### config.mk
export PLATFORM = ihp-sg13g2
export DESIGN_NAME = load_use_scoreboard
export DESIGN_NICKNAME = d
export VERILOG_FILES = /design/src/rtl/load_use_scoreboard.sv
export SDC_FILE = /design/constraint.sdc
export NUM_CORES = 1
export LEC_CHECK = 0
export ABC_AREA = 1
export BUFFER_PORTS_ARGS = -buffer_cell sg13g2_buf_2
export CAP_MARGIN = 20
export CELL_PAD_IN_SITES_DETAIL_PLACEMENT = 1
export CELL_PAD_IN_SITES_GLOBAL_PLACEMENT = 1
export CORE_UTILIZATION = 51
export CTS_CLUSTER_SIZE = 4
export DETAILED_ROUTE_END_ITERATION = 8
export PLACE_DENSITY_LB_ADDON = 0.3
export SYNTH_ARGS = -nofsm -noshare
export SYNTH_HDL_FRONTEND = slang
export SYNTH_SLANG_ARGS = --single-unit
export TNS_END_PERCENT = 10
### constraint.sdc
create_clock -name clk -period 4.62 [get_ports clk]
set_clock_uncertainty 0.05 [all_clocks]
set_input_delay 0.462 -clock clk [delete_from_list [all_inputs] [get_ports clk]]
set_output_delay 0.462 -clock clk [all_outputs]
set_load 0.02 [all_outputs]
### src/rtl/load_use_scoreboard.sv
// rtl/load_use_scoreboard.sv - per-register load-use pending scoreboard with decode stall/bubble handshake
// Optional feature macro: LOAD_USE_PERF_CNT_EN (adds the stall_cycles output)
module load_use_scoreboard #(
    parameter int NREG     = 32,
    parameter int AW       = 5,
    parameter int NRP      = 2,
    parameter int LOAD_LAT = 1,
    parameter int CW       = 4
) (
    input  logic              clk,
    input  logic              reset,
    input  logic              issue_valid,
    input  logic [AW-1:0]     issue_rd,
    input  logic              issue_regwrite,
    input  logic              issue_is_load,
    input  logic [NRP*AW-1:0] src_addr,
    input  logic [NRP-1:0]    src_used,
    input  logic              flush,
    output logic              stall,
    output logic              issue_accept,
    output logic              bubble,
`ifdef LOAD_USE_PERF_CNT_EN
    output logic [31:0]       stall_cycles,
`endif
    output logic [NREG-1:0]   pending
);

    // Register 0 is never tracked, so the array starts at 1.
    logic [CW-1:0] cnt [1:NREG-1];
    logic          hit;

    // Matching against every tracked index keeps out-of-range addresses from ever hitting.
    always_comb begin
        hit = 1'b0;
        for (int i = 0; i < NRP; i++) begin
            for (int r = 1; r < NREG; r++) begin
                if (src_used[i] && (src_addr[i*AW +: AW] == AW'(r)) && (cnt[r] != '0))
                    hit = 1'b1;
            end
        end
    end

    always_comb begin
        pending = '0;
        for (int r = 1; r < NREG; r++)
            pending[r] = (cnt[r] != '0);
    end

    assign stall        = issue_valid & hit;
    assign issue_accept = issue_valid & ~stall & ~flush;
    assign bubble       = issue_valid & stall & ~flush;

    // An accepted non-load write clears its rd: the younger result supersedes the pending load.
    always_ff @(posedge clk or posedge reset) begin
        if (reset) begin
            for (int r = 1; r < NREG; r++)
                cnt[r] <= '0;
        end else begin
            for (int r = 1; r < NREG; r++) begin
                if (flush)
                    cnt[r] <= '0;
                else if (issue_accept && issue_regwrite && (issue_rd == AW'(r)))
                    cnt[r] <= issue_is_load ? CW'(LOAD_LAT) : '0;
                else if (cnt[r] != '0)
                    cnt[r] <= cnt[r] - CW'(1);
            end
        end
    end

`ifdef LOAD_USE_PERF_CNT_EN
    always_ff @(posedge clk or posedge reset) begin
        if (reset)
            stall_cycles <= '0;
        else if (stall && (stall_cycles != 32'hFFFF_FFFF))
            stall_cycles <= stall_cycles + 32'd1;
    end
`endif

endmodule

* Word-level counts from Yosys, hierarchy flattened
Index checks and enable logic that the tools add are counted. W data, S select, Z words.
Cells by class: add/subtract/negate cells 31, equality and inequality tests 93, mux-type cells 156, bitwise operators 7, reduce and logical (&&, ||, !) cells 218
Operators with widths (count):
- $mux W4 | 93
- $eq A5 B5 Y1 const B | 48
- $logic_and A1 B1 Y1 | 156
- $reduce_bool A4 Y1 | 31
- $sub A4 B1 Y4 const B | 31
- $eq A5 B4 Y1 const B | 24
- $reduce_bool A3 Y1 | 31
- $mux W1 | 63
- $eq A5 B3 Y1 const B | 12
- $eq A5 B2 Y1 const B | 6
- $eq A5 B1 Y1 const B | 3
- $and A1 B1 Y1 | 5
- $not A1 Y1 | 2
Word-level totals: bits in registers 124, bits of input ports 23, output and inout bits 35, word-level logic and storage cells 536

* Longest topological paths before layout
Gate-level depths: netlist of the first run.
word-level depth 73, mapped depth 19, depth with buffers taken out 18

* Least setup slack after synthesis of the first run
No wires, ideal clock.
path type in2reg, start point input src_addr[3], end point register cnt[36] (netlist name), library setup time 0.118 ns, arrival 1.760 ns, data required time 4.452 ns, path slack 2.692 ns, stages 19, buffers on the path 1, path through inv_1 > nand2_1 > nor2_1 > nand2_1 > nand2_2 > nor2_2 > nand2_2 > nor2_2 > nor2b_2 > nor2b_2 > nand3_1 > nor3_2 > buf_8 > nand2_2 > nor2_2 > nand2_2 > a21oi_1 > inv_1 > nor2_2
On the way: word-level cells in the longest chain between the ends 73, elaborated cells on any way between the ends 164, classes of those cells 31 x eq/ne; 64 x mux; 4 x bitwise; 65 x reduce/logical
RTL lines:
- from (decl) | line 16 | input logic [NRP*AW-1:0] src_addr,
- $eq A5 B1 Y1 | line 37 | if (src_used[i] && (src_addr[i*AW +: AW] == AW'(r)) && (cnt[r] != '0))
- $logic_and A1 B1 Y1 (2 in a row) | line 37
- $mux W1 (30 in a row) | line 37
- $mux W1 * (32 in a row) | line 37
- $and A1 B1 Y1 * | line 49 | assign stall = issue_valid & hit;
- $not A1 Y1 * | line 50 | assign issue_accept = issue_valid & ~stall & ~flush;
- $and A1 B1 Y1 * (2 in a row) | line 50
- $logic_and A1 B1 Y1 * (2 in a row) | line 62 | else if (issue_accept && issue_regwrite && (issue_rd == AW'(r)))
- $mux W4 | line 62
- $mux W4 | line 60 | if (flush)
- to (signal, indexed assignment) | line 63 | cnt[r] <= issue_is_load ? CW'(LOAD_LAT) : '0;
- to (signal, indexed assignment) | line 65 | cnt[r] <= cnt[r] - CW'(1);
- to (decl) | line 29 | logic [CW-1:0] cnt [1:NREG-1];
Mark *: on every way between the ends. The rest lies on a longest branch, timed or not. A chain may end at the register's enable or synchronous reset.

* Worst setup path in the final report of the first run
start point register cnt[76] (netlist name), end point output stall
On the way: word-level cells in the longest chain between the ends 54, elaborated cells on any way between the ends 55, classes of those cells 51 x mux; 1 x bitwise; 3 x reduce/logical
RTL lines:
- $reduce_bool A4 Y1 * | line 37
- $logic_and A1 B1 Y1 | line 37
- $mux W1 (31 in a row) | line 37
- $mux W1 * (20 in a row) | line 37
- $and A1 B1 Y1 * | line 49
- to (decl) | line 19 | output logic stall,
Marked as above.

==> metrics.md, run 1 <==
| Metric | Value |
|---|---|
| Status | finished, violations left |
| Violated checks | max-fanout violations |
| Register bit total from synthesis | 124 |
| Max-fanout violation count | 1 |
| Cell leakage power | 623 nW |
| # Max-Cap Violations | 0 |
| WL/cell | 27.3 um |
| Clock Tree Root | buf_8 |
| Min-delay src | cnt[87] |
| Min Tclk post-route | 2450 ps |
| Critical Path RT | 4110 ps |
| Post-synth top area cell | dfrbpq_1 |
| Reg2Reg Depth | 18 |
| Clock sinks | 124 |
| Die Ht | 197 um |
| CP Capture Type | output port |
| Fin. Hold Viols | 0 |
| CTS Hold Bufs | 0 |
| PwrDens | 316 mW/mm^2 |
| Die area | 0.0389 sq mm |
| Clock latency at the later pin of the worst-skew pair | 380 ps |
| Ratio of cells with drive above 1 in the final layout | 0.201 |
| Flop2flop setup slack | 2170 ps |
| Die W | 197 um |
| Post-synth top area share | 0.453 |
| Worst Path Max Fanout | 5 |
| Hold crit path type | reg2reg |
| First-pass GRT wire length | 46.6 mm |
| Highest Clock Rate | 0.408 GHz |
| Hold path cells | 2 |
| Layout area overhead | 14.0% |
| Max-slew violations | 0 |
| # rows | 42 |
| Largest register FFs | 124 |
| Setup TNS | 0 ps |
| Final WL | 29.6 mm |
| Hold Path End | cnt[87] |
| Top flop regs | cnt x124 |
| Total track usage | 0.105 |
| Final Setup Violations | 0 |
| Placed cells | 1,033 |
| Net count after synthesis | 997 |
| CTS tree | done |
| Top post-synthesis cells by area | dfrbpq_1, nand2_1, nand3_1 |
| Core Box Area | 0.0257 sq mm |
| Yosys warning count | 1 |
| Vias post-DR | 6,506 |
| Cts bufs inserted | 49 |
| Actual slew at the worst max-slew pin | 424 ps |
| Total grt overflow | 0 |
| Clock Path Buffers | 3 |
| Mapped Area | 0.0134 sq mm |
| Netlist cell types | 26 |
| Initial antenna violation count | 0 |
| Starting density of the core | 0.523 |
| H-Tree Depth | 5 |
| Tap cell count | 0 |
| Final cell count without fillers | 1,086 |
| Mean Syn Cell Area | 13.8 sq um |
| Worst setup SP type | flop |
| Vias in the first global route | 6,957 |
| Max-slew headroom | 0.831 |
| Drt via density | 5.99 |
| HPWL Detailed | 22.4 mm |
| Crit path DAT | 1940 ps |
| Critical R2R Launch | cnt[76] |
| CP peak stage delay | 350 ps |
| Final nets | 1,107 |
| Largest vdd supply drop | 5.45 mV |
| Post-CTS setup buffers | 0 |
| Reg clk slew, reported paths | 20 ps |
| Post-CTS resize count | 0 |
| R2R Path End | cnt[120] |
| Largest net degree at the start of global routing | 17 |
| DRT iter0 DRCs | 332 |
| Period utilisation layout | 0.531 |
| DRT Pass-1 Iters | 4 |
| Crit-path cells | nor2_2, nand3_1, nand2_1, nand2_2, nor2_2, nand2_2, nor2_2, nor2b_2, nor2b_2, nand3_1, inv_1, nor2b_1, buf_2 |
| Fillers | 1,789 |
| Crit Path Class | reg2out |
| Mapped Cells | 974 |
| Sequential area share after synthesis | 0.453 |
| Crit-path slowest cell | nand3_1 |
| Metal3 WL post-DR | 12.8 mm |
| IO buf count | 56 |
| Number of placed I/O pins | 58 |
| Metal2 WL | 15.7 mm |
| Post-route DRC | 0 |
| Diode count | 0 |
| RSZ-0062 raised after global routing | no |
| Biggest register | cnt |
| WL Metal4 | 1.11 mm |
| Post-DRT Antenna Nets | 0 |
| Most used cell, CP | nor2_2 |
| Placer Congestion | 0.504 |
[synth_stat cells, drive strengths merged]
library cell / count
a21oi: 60
and2: 1
buf: 39
dfrbpq: 124
inv: 118
nand2: 283
nand2b: 2
nand3: 80
nand4: 16
nor2: 108
nor2b: 34
nor3: 66
nor4: 1
o21ai: 9
or2: 1
tielo: 1
xnor2: 26
xor2: 5
[how the worst max path moves through the flow]
stage,start,end,slack [ps],depth (start not counted)
6_report,cnt[76],stall,2170,13
5_1_grt,cnt[72],cnt[92],1920,18
4_1_cts,cnt[72],stall,2090,13
3_5_place_dp,src_addr[3],cnt[104],2140,20
3_3_place_gp,src_addr[2],cnt[120],2260,20
2_1_floorplan,reset,cnt[0],1780,1
[worst max-delay path: cells and delay by family (launching register included)]
kind | cells | cell delay, ps
and+or+nand+nor | 11 | 1130
buffers and inverters | 2 | 230
DFF | 1 | 190
[kinds of logic (layout without fill, tap and decap cells)]
group | after synthesis | count (layout) | synth area share
buffers and inverters | 157 | 269 | 0.0826
flip-flops | 124 | 124 | 0.453
other | 1 | 1 | 0.000541
AO/OA/AOI/OAI | 69 | 69 | 0.0466
XOR/XNOR | 31 | 31 | 0.0335
AND/OR/NAND/NOR | 592 | 592 | 0.384
[layout by cell type, fill, tap and decap left out]
master    netlist  routed
a21oi_1        60      60
and2_1          1       1
buf_1          17      42
buf_16          0      16
buf_2           1      56
buf_8           3      33
dfrbpq_1      124     124
inv_1         117     121
inv_2           1       1
nand2_1       229     229
nand2_2        54      54
nand2b_1        2       2
nand3_1        80      80
nand4_1        16      16
nor2_1         70      70
nor2_2         38      38
nor2b_1        29      29
nor2b_2         5       5
nor3_1         51      51
nor3_2         15      15
nor4_1          1       1
o21ai_1         9       9
or2_1           1       1
tielo           1       1
xnor2_1        26      26
xor2_1          5       5
[stage by stage]
stage	hold WS [ps]	area (sq um)	worst slack, ps	power [mW]	util
finish	230	15300	2170	4.84	0.596
global route	231	15300	1920	5.08	0.596
CTS	232	15300	2090	4.87	0.596
detailed placement	226	13800	2140	3.39	0.536
global placement	218	13800	2260	3.35	0.536
floorplan	209	13400	1780	3.03	-
[area by class of cell]
class	instances	area (sq um)	share of cell area
multi-input combinational	692	6230	0.407
inverter	118	644	0.0421
clock buffer	49	1500	0.0984
clock inverter	4	21.8	0.00142
timing repair buffer	98	813	0.0531
sequential	124	6070	0.397
tie	1	7.26	0.000475
[routing by layer]
layer / global-route usage / part of all wire / up-vias
Metal5: 0 / 0.000068 / -
Metal4: 0.00433 / 0.037 / 2
Metal3: 0.160 / 0.43 / 135
Metal2: 0.266 / 0.53 / 2971
Metal1: - / - / 3398
[where the power goes]
group          total (mW)  switching [mW]  internal (mW)
combinational        1.37           0.886          0.487
sequential           2.01           0.152           1.86
clock                1.45           0.422           1.03
total                4.84            1.46           3.38
No activity file was read; power rests on OpenSTA's default activity.
==> inputs of run 2 (changes only) <==
Settings changed: CORE_UTILIZATION 51 to 47.
Clock period 4.62 ns to 2.4 ns, I/O delays scaled along.
==> run 2 against run 1 <==
The flow still finishes with violations (max-fanout violations). Die area increased by 7.0%. Power up 95%. Global-route usage fell by 0.75 points. Core utilization shrank 4.0 points. Via count is 2.6% higher.
==> metrics.md, run 2 (synthesis gave the netlist of run 1 again) <==
| Metric | Value |
|---|---|
| Post-DRT Antenna Nets | 0 (unchanged) |
| Max-slew violations | 0 (unchanged) |
| Drt via density | 5.96 (was 5.99) |
| Final WL | 30.0 mm (was 29.6 mm) |
| Critical R2R Launch | cnt[100] (was cnt[76]) |
| Fillers | 1,989 (was 1,789) |
| Diode count | 0 (unchanged) |
| HPWL Detailed | 23.1 mm (was 22.4 mm) |
| Total grt overflow | 0 (unchanged) |
| R2R Path End | cnt[104] (was cnt[120]) |
| Hold path cells | 3 (was 2) |
| Area of the multi-input gates | 0.00623 sq mm (unchanged) |
| Status | finished, violations left (unchanged) |
| Post-route DRC | 0 (unchanged) |
| Final nets | 1,141 (was 1,107) |
| # Max-Cap Violations | 0 (unchanged) |
| First-pass GRT wire length | 46.5 mm (was 46.6 mm) |
| Placer Congestion | 0.499 (was 0.504) |
| Min Tclk post-route | 2220 ps |
| Cts bufs inserted | 49 (unchanged) |
| Period utilisation layout | 0.924 |
| Clock Path Buffers | 3 (unchanged) |
| Clock latency at the later pin of the worst-skew pair | 390 ps (was 380 ps) |
| Setup WS post-layout | 183 ps (was 2170 ps) |
| Layout area overhead | 16.1% (was 14.0%) |
| Final core occ | 0.556 (was 0.596) |
| Tap cell count | 0 (unchanged) |
| DRT Pass-1 Iters | 5 (was 4) |
| Ratio of cells with drive above 1 in the final layout | 0.205 (was 0.201) |
| Reg area | 0.00607 sq mm (unchanged) |
| DRT iter0 DRCs | 325 (was 332) |
| Final Setup Violations | 0 (unchanged) |
| Vias in the first global route | 7,042 (was 6,957) |
| WL/cell | 26.8 um (was 27.3 um) |
| PwrDens | 606 mW/mm^2 (was 316 mW/mm^2) |
| Violated checks | max-fanout violations (unchanged) |
| CP Capture Type | flop (was output port) |
| Max-slew headroom | 0.854 (was 0.831) |
| Largest vdd supply drop | 20.7 mV (was 5.45 mV) |
| Total track usage | 0.0971 (was 0.105) |
| IO buf count | 56 (unchanged) |
| # rows | 44 (was 42) |
| Die W | 204 um (was 197 um) |
| RSZ-0062 raised after global routing | yes (was no) |
| Flop2flop setup slack | 180 ps (was 2170 ps) |
| Clock sinks | 124 (unchanged) |
| Biggest register | cnt (unchanged) |
| Pre-CTS setup slack | 195 ps (was 2140 ps) |
| Cell leakage power | 752 nW (was 623 nW) |
| Hold Path End | cnt[108] (was cnt[87]) |
| Crit path DAT | 2420 ps (was 1940 ps) |
| Core Box Area | 0.0280 sq mm (was 0.0257 sq mm) |
| Largest register FFs | 124 (unchanged) |
| Actual slew at the worst max-slew pin | 366 ps (was 424 ps) |
| Min-delay src | issue_is_load (was cnt[87]) |
| Hold crit path type | in2reg (was reg2reg) |
| Fin. Hold Viols | 0 (unchanged) |
| Clock Tree Root | buf_8 (unchanged) |
| Worst Path Max Fanout | 7 (was 5) |
| Crit Path Class | reg2reg (was reg2out) |
| Max-fanout violation count | 1 (unchanged) |
| Starting density of the core | 0.479 (was 0.523) |
| CTS tree | done (unchanged) |
| Critical Path RT | 2610 ps (was 4110 ps) |
| Reg2Reg Depth | 19 (was 18) |
| Top flop regs | cnt x124 (unchanged) |
| Highest Clock Rate | 0.451 GHz |
| Largest net degree at the start of global routing | 17 (unchanged) |
| Number of placed I/O pins | 58 (unchanged) |
| Die Ht | 204 um (was 197 um) |
| Most frequent cells in the layout | nand2_1, dfrbpq_1, inv_1, nand3_1, nor2_1 (unchanged) |
| Worst setup SP type | flop (unchanged) |
| Initial antenna violation count | 0 (unchanged) |
| Reg clk slew, reported paths | 20 ps (about the same) |
| H-Tree Depth | 5 (unchanged) |
| Die area | 0.0416 sq mm (was 0.0389 sq mm) |
| Commonest non-fill, non-tap cell in the layout | nand2_1 (unchanged) |
| Vias post-DR | 6,672 (was 6,506) |
-- run 2: cell count changes in the layout (fill, tap and decap cells not counted) --
cell,before,now
buf_1,42,65
buf_2,56,64
buf_4,0,3
inv_1,121,120
inv_2,1,2
-- run 2: final cells by class --
type,instances,area share
tie cells,1,0.000466
clock buffers,49,0.0966
multi-input cells,692,0.400
flip-flops and latches,124,0.390
repair buffers,132,0.0703
inverters,118,0.0415
clock inverters,4,0.00140
-- run 2: where the power goes --
part	switching, mW	internal, mW	total (mW)
Clock	0.807	1.98	2.79
Sequential	0.290	3.59	3.88
Combinational	1.72	1.06	2.78
Total	2.82	6.62	9.44
-- run 2: what timing repair did --
action	CTS	global route
endpoints found under the hold margin	0	0
resized for setup	0	1
hold buffers	0	0
endpoints found under the setup margin	0	38
setup buffers	0	14
-- run 2: layer usage --
metal / GRT usage / vias to the layer above / wire length, um
Metal4: 0.00193 / 4 / 824
Metal1: - / 3463 / -
Metal3: 0.156 / 94 / 13300
Metal2: 0.239 / 3111 / 15900
Metal5: 0 / - / 50
-- run 2: worst max path at each step --
stage / start / to / slack, ps / cells after the start
2_1_floorplan: cnt[52] / cnt[36] / 610 / 18
3_3_place_gp: cnt[108] / cnt[64] / 260 / 17
3_5_place_dp: cnt[108] / cnt[64] / 190 / 17
4_1_cts: cnt[108] / cnt[4] / 150 / 17
5_1_grt: cnt[20] / cnt[64] / -30 / 16
6_report: cnt[100] / cnt[104] / 180 / 19
-- run 2: metrics by stage --
step | cell area [sq um] | hold slack (ps) | setup TNS, ps | power (mW) | cells
4_1_cts | 15500 | 26.9 | 0 | 9.42 | 1106
5_1_grt | 15600 | 49.4 | -107 | 9.93 | 1120
3_5_place_dp | 13900 | 226 | 0 | 6.59 | 1053
6_report | 15600 | 45.4 | 0 | 9.44 | 1120
2_1_floorplan | 13400 | 209 | 0 | 5.83 | 974
3_3_place_gp | 13900 | 218 | 0 | 6.51 | 1053
-- run 2: worst max-delay path, stage by stage, from the launching register on --
cell	delay, ps
dfrbpq_1	190
nor2_2	110
nand3_1	140
buf_1	160
nand2_1	60
nand2_1	80
nor2_2	70
nand2_2	60
nor2_2	60
nor2b_2	40
nor2b_2	40
nand3_1	120
nor3_2	170
buf_1	110
nand2_2	80
nor2_2	240
nand2_2	130
a21oi_1	90
inv_1	50
nor2_1	40
==> inputs of run 3 (changes only) <==
Settings changed: SETUP_SLACK_MARGIN set to 0.2.
==> run 3 against run 2 <==
The run still ends with max-fanout violations unresolved. Critical path type is now reg2out. Combinational power up 21%. Largest cell class unchanged. Non-clock buffer count up 90. Flip-flop and latch count did not move.
==> metrics.md, run 3 (synthesis gave the netlist of run 1 again) <==
| Metric | Value |
|---|---|
| Worst Path Max Fanout | 4 (was 7) |
| Vias post-DR | 7,115 (was 6,672) |
| Layout area overhead | 22.4% (was 16.1%) |
| Reg clk slew, reported paths | 20 ps (about the same) |
| Clock Path Buffers | 3 (unchanged) |
| # rows | 44 (unchanged) |
| Initial antenna violation count | 0 (unchanged) |
| Worst setup SP type | flop (unchanged) |
| Critical Path RT | 2110 ps (was 2610 ps) |
| Fillers | 1,992 (was 1,989) |
| H-Tree Depth | 5 (unchanged) |
| Pwr Total | 10.0 mW (was 9.44 mW) |
| Top flop regs | cnt x124 (unchanged) |
| Die W | 204 um (unchanged) |
| DRT iter0 DRCs | 339 (was 325) |
| Fin. Hold Viols | 0 (unchanged) |
| Clock latency at the later pin of the worst-skew pair | 390 ps (about the same) |
| Diode count | 0 (unchanged) |
| Final nets | 1,231 (was 1,141) |
| Max-slew headroom | 0.864 (was 0.854) |
| WL/cell | 26.8 um (about the same) |
| Commonest non-fill, non-tap cell in the layout | nand2_1 (unchanged) |
| Min-delay src | issue_is_load (unchanged) |
| First-pass GRT wire length | 46.7 mm (was 46.5 mm) |
| Placed cells | 1,053 (unchanged) |
| Post-route DRC | 0 (unchanged) |
| Clock sinks | 124 (unchanged) |
| Crit Path Class | reg2out (was reg2reg) |
| Period utilisation layout | 0.923 (was 0.924) |
| Total track usage | 0.0976 (was 0.0971) |
| Ratio of cells with drive above 1 in the final layout | 0.216 (was 0.205) |
| Vias in the first global route | 7,061 (was 7,042) |
| Min Tclk post-route | 2220 ps (about the same) |
| PwrDens | 611 mW/mm^2 (was 606 mW/mm^2) |
| Final core occ | 0.586 (was 0.556) |
| Status | finished, violations left (unchanged) |
| Die area | 0.0416 sq mm (unchanged) |
| Final cell count without fillers | 1,210 (was 1,120) |
| Drt via density | 5.88 (was 5.96) |
| Flop2flop setup slack | 270 ps (was 180 ps) |
| Largest net degree at the start of global routing | 17 (unchanged) |
| Die Ht | 204 um (unchanged) |
| Cts bufs inserted | 49 (unchanged) |
| Core Box Area | 0.0280 sq mm (unchanged) |
| Biggest register | cnt (unchanged) |
| Final WL | 32.4 mm (was 30.0 mm) |
| Hold crit path type | in2reg (unchanged) |
| IO buf count | 56 (unchanged) |
| DRT Pass-1 Iters | 5 (unchanged) |
| Worst setup path startpoint | cnt[41] (was cnt[100]) |
| Largest vdd supply drop | 22.6 mV (was 20.7 mV) |
| Violated checks | max-fanout violations (unchanged) |
| R2R Path End | cnt[84] (was cnt[104]) |
| Max-slew violations | 0 (unchanged) |
| Starting density of the core | 0.479 (unchanged) |
| Clock Tree Root | buf_8 (unchanged) |
| Tap cell count | 0 (unchanged) |
| Reg2Reg Depth | 19 (unchanged) |
| Max-fanout violation count | 1 (unchanged) |
| Highest Clock Rate | 0.451 GHz (about the same) |
| Largest register FFs | 124 (unchanged) |
| Setup TNS | 0 ps (unchanged) |
| RSZ-0062 raised after global routing | yes (unchanged) |
| Actual slew at the worst max-slew pin | 342 ps (was 366 ps) |
| Number of placed I/O pins | 58 (unchanged) |
| Critical R2R Launch | cnt[41] (was cnt[100]) |
| Final Setup Violations | 0 (unchanged) |
| Crit path capture | pending[21] (was cnt[104]) |
| HPWL Detailed | 23.1 mm (unchanged) |
| Placer Congestion | 0.499 (unchanged) |
| # Max-Cap Violations | 0 (unchanged) |
| Crit path DAT | 1930 ps (was 2420 ps) |
| Cell leakage power | 692 nW (was 752 nW) |
| Post-DRT Antenna Nets | 0 (unchanged) |
| Total grt overflow | 0 (unchanged) |
| CP Capture Type | output port (was flop) |
| CTS tree | done (unchanged) |
| Most frequent cells in the layout | nand2_1, buf_1, inv_1, dfrbpq_1, nand3_1 (was nand2_1, dfrbpq_1, inv_1, nand3_1, nor2_1) |
-- run 3: cell count changes in the layout (fill, tap and decap cells not counted), sizes merged --
cell	before	now
buf	181	271
-- run 3: power breakdown --
part / switching, mW / internal [mW]
clock network: 0.821 / 1.98
logic: 1.95 / 1.41
registers: 0.295 / 3.59
total: 3.06 / 6.98
-- run 3: critical path, stage by stage, from the launching register on --
cell	delay [ps]
dfrbpq_1	200
nor3_2	170
nand2_2	160
buf_1	110
buf_1	70
buf_1	60
buf_1	70
buf_1	70
buf_1	60
buf_1	60
buf_1	60
buf_1	70
buf_1	70
buf_1	60
buf_1	70
buf_1	70
buf_2	90
-- run 3: worst min path at each step --
stage / to / slack (ps) / depth (start not counted)
3_5_place_dp: cnt[115] / 230 / 2
4_1_cts: cnt[96] / 30 / 3
3_3_place_gp: cnt[79] / 220 / 2
2_1_floorplan: cnt[103] / 210 / 2
6_report: cnt[108] / 60 / 3
5_1_grt: cnt[96] / 50 / 3
-- run 3: area by class of cell --
cell class | instances | area, sq um | share of cell area
sequential | 124 | 6090 | 0.371
inverter | 118 | 648 | 0.0394
clock inverter | 4 | 21.8 | 0.00133
tie | 1 | 7.26 | 0.000442
timing repair buffer | 222 | 1890 | 0.115
clock buffer | 49 | 1500 | 0.0916
multi-input combinational | 692 | 6260 | 0.381
-- run 3: metal layers --
metal	wire length (um)	global-route usage
Metal5	4	0
Metal4	1160	0.00193
Metal3	13800	0.156
Metal2	17500	0.241
-- run 3: metrics by stage --
step	worst slack, ps	hold WS, ps	cell area, sq um
3_5_place_dp	195	226	13900
4_1_cts	215	26.9	15500
3_3_place_gp	261	218	13900
6_report	184	56.3	16400
5_1_grt	40.7	49.1	16400
2_1_floorplan	612	209	13400
-- run 3: what timing repair did --
| item | CTS | global route |
|---|---|---|
| setup buffers | 7 | 97 |
| gates resized for setup | 0 | 26 |
| pin swaps | 4 | 50 |
| hold buffers | 0 | 0 |
| endpoints found under the setup margin | 6 | 122 |
